==> config.mk <==
export PLATFORM = ihp-sg13g2
export DESIGN_NAME = nrzi_stuff_tx
export DESIGN_NICKNAME = d
export VERILOG_FILES = /design/src/rtl/nrzi_stuff_tx.sv
export SDC_FILE = /design/constraint.sdc
export NUM_CORES = 1
export LEC_CHECK = 0
export ABC_CLOCK_PERIOD_IN_PS = 1020
export BUFFER_PORTS_ARGS = -buffer_cell sg13g2_buf_2
export CAP_MARGIN = 5
export CORE_MARGIN = 25
export CORE_UTILIZATION = 55
export CTS_CLUSTER_SIZE = 6
export DETAILED_ROUTE_END_ITERATION = 12
export PLACE_DENSITY = 0.78
export SYNTH_ARGS = -nofsm -noshare
export SYNTH_HDL_FRONTEND = slang
export SYNTH_SLANG_ARGS = --single-unit
==> constraint.sdc <==
create_clock -name clk -period 1.02 [get_ports clk]
set_input_delay 0.051 -clock clk [delete_from_list [all_inputs] [get_ports clk]]
set_output_delay 0.051 -clock clk [all_outputs]
set_load 0.02 [all_outputs]
==> src/rtl/nrzi_stuff_tx.sv <==
// Transmit line encoder: SYNC prefix, bit stuffing after runs of ones,
// NRZI encoding and an SE0/J end-of-packet, one line symbol per cycle.
module nrzi_stuff_tx #(
  parameter int STUFF_LEN = 6,
  parameter int SYNC_BITS = 8,
  parameter int EOP_SE0   = 2,
  parameter int CNT_W     = 6
) (
  input  logic             clk,
  input  logic             rst,
  input  logic             in_valid,
  output logic             in_ready,
  input  logic             in_bit,
  input  logic             in_last,
  output logic             line_out,
  output logic             out_se0,
  output logic             out_valid,
  output logic             busy,
  output logic             done,
  output logic [CNT_W-1:0] stuff_cnt
);

  localparam int OW = $clog2(STUFF_LEN + 1);
  localparam int SW = $clog2(SYNC_BITS + 1);
  localparam int EW = $clog2(EOP_SE0 + 1);

  localparam logic [OW-1:0] ONES_STUFF = OW'(STUFF_LEN);
  localparam logic [SW-1:0] SYNC_LAST  = SW'(SYNC_BITS - 1);
  localparam logic [EW-1:0] EOP_LAST   = EW'(EOP_SE0 - 1);

  typedef enum logic [2:0] {IDLE, SYNC, DATA, STUFF, EOP, EOPJ} state_t;

  state_t           state, state_d;
  logic [OW-1:0]    ones_cnt, ones_d, ones_inc;
  logic [SW-1:0]    sync_cnt, sync_d;
  logic [EW-1:0]    eop_cnt, eop_d;
  logic             last_q, last_d;
  logic             line_d, se0_d, valid_d, busy_d, done_d;
  logic [CNT_W-1:0] stuff_cnt_d;

  // Only the state decides whether a bit is taken; no combinational path from in_valid.
  assign in_ready = (state == DATA);

  // NOTE: every signal gets a default before the case so no path can leave it
  // unassigned; otherwise synthesis would infer a latch to hold the old value.
  always_comb begin
    state_d     = state;
    ones_d      = ones_cnt;
    sync_d      = sync_cnt;
    eop_d       = eop_cnt;
    last_d      = last_q;
    line_d      = line_out;
    se0_d       = 1'b0;
    valid_d     = 1'b0;
    done_d      = 1'b0;
    stuff_cnt_d = stuff_cnt;
    ones_inc    = in_bit ? ones_cnt + OW'(1) : '0;

    case (state)
      IDLE: begin
        line_d = 1'b1;
        if (in_valid) begin
          state_d     = SYNC;
          sync_d      = '0;
          ones_d      = '0;
          stuff_cnt_d = '0;
        end
      end

      SYNC: begin
        valid_d = 1'b1;
        if (sync_cnt == SYNC_LAST) begin
          // The closing SYNC one starts the run that stuffing watches.
          ones_d  = OW'(1);
          sync_d  = '0;
          state_d = DATA;
        end else begin
          line_d = ~line_out;
          sync_d = sync_cnt + SW'(1);
        end
      end

      DATA: begin
        if (in_valid) begin
          valid_d = 1'b1;
          last_d  = in_last;
          ones_d  = ones_inc;
          line_d  = in_bit ? line_out : ~line_out;
          if (ones_inc == ONES_STUFF) begin
            state_d = STUFF;
          end else if (in_last) begin
            state_d = EOP;
            eop_d   = '0;
          end
        end
      end

      STUFF: begin
        valid_d = 1'b1;
        line_d  = ~line_out;
        ones_d  = '0;
        if (stuff_cnt != '1) stuff_cnt_d = stuff_cnt + CNT_W'(1);
        if (last_q) begin
          state_d = EOP;
          eop_d   = '0;
        end else begin
          state_d = DATA;
        end
      end

      EOP: begin
        valid_d = 1'b1;
        se0_d   = 1'b1;
        line_d  = 1'b0;
        if (eop_cnt == EOP_LAST) state_d = EOPJ;
        else                     eop_d   = eop_cnt + EW'(1);
      end

      EOPJ: begin
        valid_d = 1'b1;
        line_d  = 1'b1;
        done_d  = 1'b1;
        state_d = IDLE;
      end

      default: state_d = IDLE;
    endcase

    busy_d = (state_d != IDLE);
  end

  // NOTE: sequential state uses non-blocking assignments so every register
  // samples the pre-edge values, independent of statement order.
  always_ff @(posedge clk) begin
    if (rst) begin
      state     <= IDLE;
      ones_cnt  <= '0;
      sync_cnt  <= '0;
      eop_cnt   <= '0;
      last_q    <= 1'b0;
      line_out  <= 1'b1;
      out_se0   <= 1'b0;
      out_valid <= 1'b0;
      busy      <= 1'b0;
      done      <= 1'b0;
      stuff_cnt <= '0;
    end else begin
      state     <= state_d;
      ones_cnt  <= ones_d;
      sync_cnt  <= sync_d;
      eop_cnt   <= eop_d;
      last_q    <= last_d;
      line_out  <= line_d;
      out_se0   <= se0_d;
      out_valid <= valid_d;
      busy      <= busy_d;
      done      <= done_d;
      stuff_cnt <= stuff_cnt_d;
    end
  end

endmodule

## After elaboration in Yosys (flattened, before gate mapping)

Cells that the tools add are included.

- Flip-flop bits (word level): 24
- Bits of input ports: 5

- Add/subtract/negate cells: 4
- Eq/ne operators: 19
- Multiplexer cells: 33
- Bitwise logic cells: 1
- Reduce and logical (&&, ||, !) cells: 15

Operator list:

| kind | number |
|---|---|
| two-way mux 3 bit | 11 |
| inequality test 2 bit, second input constant | 9 |
| case mux 3 bit (5 select lines) | 1 |
| two-way mux 6 bit | 2 |
| case mux 3 bit (4 select lines) | 1 |
| case mux 6 bit (2 select lines) | 1 |
| two-way mux 2 bit | 5 |
| == test 3 bit, second input constant | 3 |
| two-way mux 4 bit | 2 |
| case mux 4 bit (2 select lines) | 1 |
| AND reduction 4 bit | 2 |
| adder 6 x 1 -> 6 bit, second input constant | 1 |
| == test 3 x 2 -> 1 bit, second input constant | 2 |
| two-way mux 1 bit | 6 |
| inequality test 6 bit, second input constant | 1 |
| case mux 2 bit (3 select lines) | 1 |
| AND reduction 6 bit | 1 |
| nonzero test 3 bit | 2 |
| case mux 1 bit (5 select lines) | 1 |
| nonzero test 5 bit | 1 |
| adder 4 x 1 -> 4 bit, second input constant | 1 |
| == test 4 x 3 -> 1 bit, second input constant | 1 |
| AND reduction 2 bit | 2 |
| nonzero test 2 bit | 2 |
| 12 further kinds | 12 |

## Longest topological paths before layout

Gate-level depths: netlist (run 1).

- Word-level depth: 7
- Depth in mapped cells: 7
- Gate-level depth less buffers: 5

## Least setup slack after synthesis (run 1)

OpenSTA, ideal clock, no wires.

- Path type: register to register
- Start point: register state[2]
- End point: register stuff_cnt[2]
- Arrival: 0.774 ns
- Slack: 0.120 ns
- Stages on the path, launching flop included: 8
- Cells stage by stage: dfrbpq_1 buf_8 nor2_2 nand3b_1 buf_4 mux2_1 a22oi_1 a21oi_1

- Cells in the longest elaborated chain, start to end: 3
- Elaborated cells on any way between the ends: 7
- Classes of those cells: 3 x eq/ne; 1 x mux; 3 x reduce/logical

RTL lines:

| what | line | RTL |
|---|---|---|
| from (decl) | 33 | `state_t state, state_d;` |
| from (signal assigned) | 148 | `state <= state_d;` |
| == test 3 x 2 -> 1 bit / zero test 3 bit (equally long branches) | 59 | `case (state)` |
| inequality test 2 bit (no source line) / nonzero test 2 bit (equally long branches) | - |  |
| AND reduction 3 bit (no source line) | - |  |
| to (signal assigned) | 158 | `stuff_cnt <= stuff_cnt_d;` |
| to (decl) | 20 | `output logic [CNT_W-1:0] stuff_cnt` |

Parallel ways exist; a longest one is shown, timed or not.
A chain may end at the register's enable or synchronous reset.

## Worst setup path in the final report (run 1)

- Start point: register sync_cnt[1]
- End point: register busy

- Cells in the longest elaborated chain, start to end: 4

RTL lines:

| what | line | RTL |
|---|---|---|
| from (decl) | 35 | `logic [SW-1:0] sync_cnt, sync_d;` |
| from (signal assigned) | 150 | `sync_cnt <= sync_d;` |
| == test 4 x 3 -> 1 bit | 72 | `if (sync_cnt == SYNC_LAST) begin` |
| two-way mux 3 bit | 72 |  |
| case mux 3 bit (5 select lines) | 59 |  |
| nonzero test 3 bit | 129 | `busy_d = (state_d != IDLE);` |
| to (signal assigned) | 156 | `busy <= busy_d;` |
| to (decl) | 18 | `output logic busy,` |

No other way between the ends.

==> results of run 1 <==
==> logic make-up after synthesis <==
kind of cell	after synthesis	synth area share, %
multiplexers	3	2.22
buffers and inverters	13	5.33
other	1	0.296
AO/OA/AOI/OAI	39	16.4
flip-flops	24	48.0
XOR/XNOR	1	0.593
AND/OR/NAND/NOR	73	27.2
==> through the flow <==
stage	worst slack, ns	utilization [%]	TNS [ns]
final	0.0222	71.0	0
after global routing	-0.0498	71.0	-0.142
after CTS	0.00295	67.3	0
after detailed placement	-0.0305	65.5	-0.0865
after global placement	-0.00136	65.5	-0.00258
after floorplan	0.120	-	0
==> what timing repair did <==
item	CTS	global route
setup buffers	3	12
gates resized for setup	2	20
pin swaps	1	11
hold buffers	0	0
endpoints found under the setup margin	7	20
==> registers in the layout, indices dropped and copies added, names as in the netlist <==
register   flops
done           1
eop_cnt        2
out_valid      1
state          3
sync_cnt       4
last_q         1
ones_cnt       3
stuff_cnt      6
out_se0        1
busy           1
line_out       1
==> worst min-delay path by stage <==
stage	endpoint	slack, ns
after floorplan	out_valid	0.20
after global placement	sync_cnt[1]	0.24
after detailed placement	sync_cnt[1]	0.24
after CTS	sync_cnt[1]	0.02
after global routing	sync_cnt[1]	0.03
final	sync_cnt[1]	0.03
==> cells in the mapped netlist <==
| cell | instances |
|---|---|
| nand2b_2 | 1 |
| and4_1 | 1 |
| a21o_1 | 4 |
| and3_1 | 2 |
| nand2b_1 | 7 |
| nor2_1 | 14 |
| nand4_1 | 2 |
| or2_2 | 1 |
| a22oi_1 | 3 |
| a21oi_1 | 21 |
| inv_1 | 7 |
| nor2_2 | 3 |
| buf_4 | 2 |
| o21ai_1 | 6 |
| or2_1 | 2 |
| buf_8 | 2 |
| a21oi_2 | 1 |
| nand3_1 | 4 |
| xnor2_1 | 1 |
| nor3_1 | 7 |
| nand2_1 | 12 |
| dfrbpq_1 | 24 |
| buf_2 | 1 |
| nand3b_1 | 5 |
| tiehi | 1 |
| a221oi_1 | 4 |
| buf_1 | 1 |
| and2_1 | 9 |
| or3_1 | 1 |
| mux2_1 | 3 |
| nor2b_1 | 2 |
==> cell type report <==
| class | count | area [um^2] |
|---|---|---|
| repair buffers | 47 | 397 |
| flip-flops and latches | 24 | 1180 |
| tie cells | 24 | 174 |
| multi-input cells | 116 | 1180 |
| clock buffers | 5 | 45.4 |
| fillers | 207 | 1230 |
| inverters | 7 | 41.7 |
==> report_power, final <==
part | internal (W) | switching, W
Clock | 0.0000981 | 0.000180
Combinational | 0.0000512 | 0.0000819
Sequential | 0.00128 | 0.00000743
Total | 0.00143 | 0.000270
==> worst max-delay path, stage by stage (launching register included) <==
cell and delay [ns]:
dfrbpq_2 0.21, nand3_1 0.09, or2_2 0.17, a221oi_1 0.18
nor2_1 0.09, or3_1 0.14
==> layer usage <==
| layer | up-vias | share of wire, % | track usage (%) |
|---|---|---|---|
| Metal1 | 665 | - | - |
| Metal2 | 565 | 54 | 11.9 |
| Metal4 | 0 | 4.7 | 0.306 |
| Metal5 | - | 0 | 0 |
| Metal3 | 41 | 41 | 6.99 |
==> metrics, run 1 <==
fin nets=230; Area Overhead vs Synth=23.4%; TritonCTS clock tree=done; PortBufs=16; hold depth=2; worst-case register-to-register setup slack=0.02 ns; first-pass GRT wire length=7240 um; Post-Synthesis Cells=roughly 150; commonest non-fill, non-tap cell in the layout=buf_2; Setup crit start kind=flip-flop; #FFs+latches synth=24; Initial DRC Count=between 90 and 100; GRT overflow=0; reg2reg end=busy; via/cell ratio=~5.7; Min-Delay Startpoint=rst; total power=around 0.0017 W; root buffer cell=buf_2; Synth Cell Area=2450 um^2; Die Ht=117 um; PwrDens=563 nW/um^2; Slew headroom=93.2%; DR vias=1271; Clock Pin Slew Worst Setup and Hold Paths=0.06 ns; Yosys top cell by area=dfrbpq_1; WP data arrival=approximately 1.1 ns; Finished Layout Cells=approximately 220; Metal3 wire len=1860 um; Placed Instance Area=~2800 um^2; vias in the first global route=1242; largest net degree at the start of global routing=9; Top Ports=17; Seq/Total Area, Yosys=48.0%; DRC=0; Die Area=approximately 14000 um^2; fin. max-slew vios=0; Worst Setup EP=busy; final hold vios=0; syn_area_per_cell=approximately 16 um^2; CORE AREA=4260 um^2; Initial Util=a little under three fifths; crit path from=sync_cnt[1]; GPL Wtd Cong=0.481; outcome=complete, no violations; Warnings, synthesis=1; DIE WIDTH=117 um; DRT Pass-1 Iters=4; Max VDD drop=0.00372 V; share of cells above drive strength 1=between 20% and 30%; CP endpoint kind=flip-flop; worst r2r src=sync_cnt[1]; Setup Crit Path Kind=reg2reg; initial antenna violation count=0; hold slack=0.0329 ns; TritonCTS Buffers=5; post-route Metal2 wirelength=between 2000 and 2500 um; final worst path period need=0.998 ns; wire per inst=20.3 um; Achievable Freq=1.00 GHz; Total Wirelength=4520 um; Worst-Margin Slew=0.170 ns; R2R depth=5; Synth cell types=31; clk sinks=24; antenna fix cells=0; final period utilization=97.8%; static leakage=90.5 nW; worst-skew pair later-pin latency=0.20 ns; Synth area leaders=dfrbpq_1, a21oi_1, nor2_1; critical path fanouts, max=4; # rows=17; H-tree depth=2; Synth top area share=48.0%; most frequent cells in the layout=buf_2, tiehi, buf_1, a21oi_1, dfrbpq_1; Setup Skew=0.0106 ns; worst hold path type=in2reg; CTS Buffer Depth=2; max-fanout violation count=0; Tapcells=0; RSZ-0062 raised after global routing=yes; Req. time, crit path=1.10 ns; Finish-stage setup viols=0; Placed Instances=203; Final ANT Viol Nets=0; routed length on Metal4=around 210 um; GRT Total Usage=4.64%; Max Cap Viol=0; Post-Layout Inst Area=3020 um^2; DP HPWL=about 3500 um
(Power assumes the default switching activity.)
==> inputs of run 2 (changes only) <==
CELL_PAD_IN_SITES_DETAIL_PLACEMENT = 1   (was unset)
CELL_PAD_IN_SITES_GLOBAL_PLACEMENT = 2   (was unset)
CORE_UTILIZATION = 38   (was 55)
GPL_ROUTABILITY_DRIVEN = 0   (was unset)
PLACE_DENSITY = unset   (was 0.78)
PLACE_DENSITY_LB_ADDON = 0.1   (was unset)
==> run 2 against run 1 <==
Effect of this change:
- flip-flop and latch count is the same
- worst hold slack gained 0.0096 ns
- via count shrank 3.5%
- clock power grew 39%
- die area grew 25%
- sequential power is essentially flat
==> metrics, run 2 (same netlist as run 1, synthesis figures left out) <==
outcome=complete, no violations (unchanged); Max Cap Viol=0 (unchanged); CP max stage cell=dfrbpq_2 (unchanged); FF/Latch Area=1180 um^2 (about the same); final period utilization=96.6% (was 97.8%); largest net degree at the start of global routing=9 (unchanged); Setup Skew=0.00645 ns (was 0.0106 ns); Top Ports=17 (unchanged); root buffer cell=buf_4 (was buf_2); crit-path leading delay family=buffers and inverters (was simple AND/OR/NAND/NOR gates); static leakage=170 nW (was 90.5 nW); Total Wirelength=5190 um (was 4520 um); crit path from=state[1] (was sync_cnt[1]); Critical Path, Cell by Cell=buf_1, nand3b_1, buf_4, buf_2, nand3_1, a21oi_1 (was nand3_1, or2_2, a221oi_1, nor2_1, or3_1); Tapcells=0 (unchanged); Final ANT Viol Nets=0 (unchanged); Core Util, Final=52.5% (was 71.0%); antenna fix cells=0 (unchanged); H-tree depth=2 (unchanged); GRT Total Usage=4.13% (was 4.64%); Biggest register=stuff_cnt (unchanged); total power=0.00183 W (was 0.00170 W); wire per inst=22.2 um (was 20.3 um); Post-Layout Inst Area=3160 um^2 (was 3020 um^2); vias in the first global route=1268 (was 1242); Slew headroom=92.9% (was 93.2%); hold slack=0.0426 ns (was 0.0329 ns); multi-input logic area=1190 um^2 (was 1180 um^2); Clock Pin Slew Worst Setup and Hold Paths=0.05 ns (was 0.06 ns); RSZ-0062 raised after global routing=yes (unchanged); PortBufs=16 (unchanged); Setup Crit Path Kind=reg2reg (unchanged); Min-Delay Startpoint=rst (unchanged); TritonCTS clock tree=done (unchanged); Achievable Freq=1.02 GHz (was 1.00 GHz); worst-skew pair later-pin latency=0.20 ns (about the same); commonest non-fill, non-tap cell in the layout=buf_1 (was buf_2); buffers and inverters on the worst path=3 (was 0); via/cell ratio=5.24 (was 5.70); first-pass GRT wire length=8100 um (was 7240 um); DRT Pass-1 Iters=4 (unchanged); CTS Buffer Depth=2 (unchanged); fin. max-slew vios=0 (unchanged); most frequent cells in the layout=buf_1, tiehi, dfrbpq_1, buf_2, a21oi_1 (was buf_2, tiehi, buf_1, a21oi_1, dfrbpq_1); fin nets=241 (was 230); worst hold path type=in2reg (unchanged); Req. time, crit path=1.09 ns (was 1.10 ns); Area Overhead vs Synth=29.0% (was 23.4%); worst r2r src=state[1] (was sync_cnt[1]); Regs by FF count=stuff_cnt x6, sync_cnt x4 (unchanged); # rows=20 (was 17); clk sinks=24 (unchanged); final worst path period need=0.985 ns (was 0.998 ns); TritonCTS Buffers=5 (unchanged); Placed Instance Area=2870 um^2 (was 2790 um^2); FILL cells=437 (was 207); PwrDens=580 nW/um^2 (was 563 nW/um^2); Die Ht=130 um (was 117 um); Finish-stage setup viols=0 (unchanged); GRT overflow=0 (unchanged); CP max stage delay=0.23 ns (was 0.21 ns); critical path fanouts, max=8 (was 4); CP endpoint kind=flip-flop (unchanged); final hold vios=0 (unchanged); max-fanout violation count=0 (unchanged); Fin Setup TNS=0 ns (unchanged); Max VDD drop=0.00509 V (was 0.00372 V); Setup crit start kind=flip-flop (unchanged); Die Area=17000 um^2 (was 13600 um^2); CORE AREA=6020 um^2 (was 4260 um^2); Initial DRC Count=78 (was 91); DRC=0 (unchanged); share of cells above drive strength 1=21.4% (was 22.0%); initial antenna violation count=0 (unchanged); max reg flops=6 (unchanged); DR vias=1227 (was 1271); DP HPWL=3920 um (was 3450 um); Worst-Margin Slew=0.177 ns (was 0.170 ns); Initial Util=40.7% (was 57.5%); WP data arrival=1.05 ns (was 1.08 ns); DIE WIDTH=130 um (was 117 um)
-- run 2: cell types whose count changed in the layout (fill, tap and decap cells not counted), sizes merged --
cell,change
buf,+11
-- run 2: layer usage --
metal	vias up	wire length, um	share of wire [%]	track usage [%]
Metal3	6	2080	40	6.31
Metal2	529	3070	59	10.7
Metal5	-	0	0	0
Metal1	692	-	-	-
Metal4	0	39	0.75	0
-- run 2: what timing repair did --
action,4_1_cts,5_1_grt
endpoints found under the setup margin,4,14
gates cloned,0,0
hold endpoints to repair,0,0
gates resized for setup,3,16
setup buffers,1,16
pin swaps,1,17
hold buffers,0,0
-- run 2: worst reg2reg max path: cells and delay by family (launching register included) --
family	cells	stage delay, ns
AOI/OAI and AO/OA	1	0.11
buffers and inverters	3	0.28
DFF	1	0.23
and+or+nand+nor	2	0.24
-- run 2: final cells by class --
type,count,share of cell area (%)
multi-input cells,116,37.7
flip-flops and latches,24,37.4
repair buffers,58,15.8
tie cells,24,5.51
clock buffers,5,2.30
inverters,7,1.32
-- run 2: path summary, 6_finish.rpt --
check,end,slack [ns],depth (start not counted)
worst min register to register,eop_cnt[1],0.28,2
worst min-delay path,ones_cnt[2],0.04,2
worst max register to register,stuff_cnt[3],0.04,6
worst max-delay path,stuff_cnt[3],0.04,6
-- run 2: power breakdown --
group / internal (W) / switching (W)
registers: 0.00129 / 0.00000959
clock network: 0.000181 / 0.000205
logic: 0.0000628 / 0.0000862
total: 0.00153 / 0.000301
-- run 2: metrics by stage --
step | std cells | setup slack (ns)
floorplan | 177 | 0.120
global placement | 212 | 0.0242
detailed placement | 212 | 0.000176
CTS | 218 | 0.0125
global route | 234 | -0.0391
finish | 234 | 0.0351
==> inputs of run 3 (changes only) <==
CTS_BUF_LIST = sg13g2_buf_16   (was unset)
GPL_TIMING_DRIVEN = 0   (was unset)
==> run 3 against run 2 <==
Effect of this change:
- routed wire length grew 10%
- critical endpoint is now sync_cnt[1]
- count of clock-buffer cells in the layout is the same
- total power grew 34%
- die area is the same
- flip-flop and latch count is the same
- sequential share of layout area shrank 2.6 points
- final area grew 7.7%
- highest routed layer unchanged
- sequential power is essentially flat
- the run now ends with negative setup slack unresolved
- global-route usage grew 0.31 points
- clock skew shrank 0.0029 ns
- core utilization grew 4.0 points
==> metrics, run 3 (same netlist as run 1, synthesis figures left out) <==
GRT Total Usage=4.44% (was 4.13%); wire per inst=24.7 um (was 22.2 um); Setup Skew=0.00355 ns (was 0.00645 ns); via/cell ratio=5.68 (was 5.24); Core Util, Final=56.5% (was 52.5%); PortBufs=15 (was 16); final worst path period need=1.13 ns (was 0.985 ns); Initial DRC Count=72 (was 78); largest net degree at the start of global routing=9 (unchanged); final hold vios=0 (unchanged); vias in the first global route=1254 (was 1268); TritonCTS clock tree=done (unchanged); most frequent cells in the layout=buf_1, tiehi, buf_2, dfrbpq_1, a21oi_1 (was buf_1, tiehi, dfrbpq_1, buf_2, a21oi_1); Setup Crit Path Kind=reg2reg (unchanged); max reg flops=6 (unchanged); outcome=complete, but fails checks (was complete, no violations); TritonCTS Buffers=5 (unchanged); static leakage=164 nW (was 170 nW); Slew headroom=90.7% (was 92.9%); Area Overhead vs Synth=39.0% (was 29.0%); Initial Util=40.7% (unchanged); DP HPWL=4010 um (was 3920 um); fin worst setup slack=-0.113 ns (was 0.0351 ns); hold_buf cts=0 (unchanged); Max VDD drop=0.00279 V (was 0.00509 V); clk sinks=24 (unchanged); CP endpoint kind=flip-flop (unchanged); Fin Setup TNS=-0.448 ns (was 0 ns); Req. time, crit path=1.02 ns (was 1.09 ns); root buffer cell=buf_16 (was buf_4); CP max stage cell=dfrbpq_2 (unchanged); worst hold path type=in2reg (unchanged); Metal3 GRT Util=6.20% (was 6.31%); Top Ports=17 (unchanged); Biggest register=stuff_cnt (unchanged); WP data arrival=1.13 ns (was 1.05 ns); failing checks=negative setup slack; worst-skew pair later-pin latency=0.14 ns (was 0.20 ns); max-fanout violation count=0 (unchanged); Worst-Margin Slew=0.234 ns (was 0.177 ns); Finish-stage setup viols=11 (was 0); pre-CTS setup slack=-0.242 ns (was 0.000176 ns); most frequent CP cell=buf_16; busiest grt layer=Metal2 (unchanged); Die Area=17000 um^2 (unchanged); Max Cap Viol=0 (unchanged); crit-path leading delay family=buffers and inverters (unchanged); critical path fanouts, max=6 (was 8); GRT Metal4 Usage=0% (unchanged); commonest non-fill, non-tap cell in the layout=buf_1 (unchanged); # rows=20 (unchanged); Total Wirelength=5710 um (was 5190 um); DRT Pass-1 Iters=4 (unchanged); initial antenna violation count=0 (unchanged); buffers and inverters on the worst path=5 (was 3); Tapcells=0 (unchanged); DRC=0 (unchanged); first-pass GRT wire length=8650 um (was 8100 um); DIE WIDTH=130 um (unchanged); final period utilization=111% (was 96.6%); DR vias=1313 (was 1227); Clock Pin Slew Worst Setup and Hold Paths=0.02 ns (was 0.05 ns); CTS Buffer Depth=2 (unchanged); antenna fix cells=0 (unchanged); CORE AREA=6020 um^2 (unchanged); Final ANT Viol Nets=0 (unchanged); H-tree depth=2 (unchanged); Die Ht=130 um (unchanged); GRT overflow=0 (unchanged); Global Route Metal2 Usage=12.2% (was 10.7%); Achievable Freq=0.883 GHz (was 1.02 GHz); Regs by FF count=stuff_cnt x6, sync_cnt x4 (unchanged); PwrDens=720 nW/um^2 (was 580 nW/um^2); share of cells above drive strength 1=24.7% (was 21.4%); RSZ-0062 raised after global routing=yes (unchanged); fin nets=238 (was 241); fin. max-slew vios=0 (unchanged); CP max stage delay=0.18 ns (was 0.23 ns); Critical Path, Cell by Cell=buf_8, buf_16, buf_2, buf_16, inv_8, and2_1, nand2b_1, o21ai_1, a21oi_1 (was buf_1, nand3b_1, buf_4, buf_2, nand3_1, a21oi_1); Setup crit start kind=flip-flop (unchanged)
run 3: cell type report:
type / instances / area, um^2
fillers: 419 / 2620
multi-input cells: 116 / 1190
flip-flops and latches: 24 / 1180
repair buffers: 49 / 481
clock buffers: 5 / 227
tie cells: 24 / 174
plain buffers: 6 / 92.5
inverters: 7 / 52.6
run 3: timing repair:
action | 4_1_cts | 5_1_grt
pin swaps | 12 | 21
resized for setup | 17 | 20
gates cloned | 0 | 0
setup buffers | 10 | 21
setup endpoints to repair | 21 | 16
run 3: path summary, 6_finish.rpt:
kind,start,endpoint,slack (ns),cells after the start
worst max-delay path,state[2],sync_cnt[1],-0.11,9
worst min-delay path,rst,done,0.06,2
worst max register to register,state[2],sync_cnt[1],-0.11,9
worst min register to register,eop_cnt[1],eop_cnt[1],0.28,2
run 3: stage by stage:
stage	hold slack, ns	instance area (um^2)	total power, W	cells
2_1_floorplan	0.201	2620	0.00139	177
3_3_place_gp	0.265	2750	0.00142	192
3_5_place_dp	0.209	2790	0.00143	197
4_1_cts	0.0614	3190	0.00244	212
5_1_grt	0.0707	3400	0.00253	231
6_report	0.0639	3400	0.00245	231
run 3: power breakdown:
| group | internal, W | switching, W |
|---|---|---|
| Clock | 0.000713 | 0.000284 |
| Sequential | 0.00130 | 0.00000853 |
| Combinational | 0.0000579 | 0.0000909 |
| Total | 0.00207 | 0.000383 |
run 3: metal layers:
| metal | vias to the layer above | part of all wire (%) | wire, um |
|---|---|---|---|
| Metal1 | 690 | - | - |
| Metal3 | 23 | 37 | 2130 |
| Metal4 | 0 | 2.4 | 138 |
| Metal5 | - | 0 | 0 |
| Metal2 | 600 | 60 | 3440 |
run 3: worst register-to-register path: cells and delay by family, from the launching register on:
family	cells	stage delay (ns)
buf+inv	5	0.35
compound gates	2	0.27
simple gates	2	0.20
flops	1	0.18
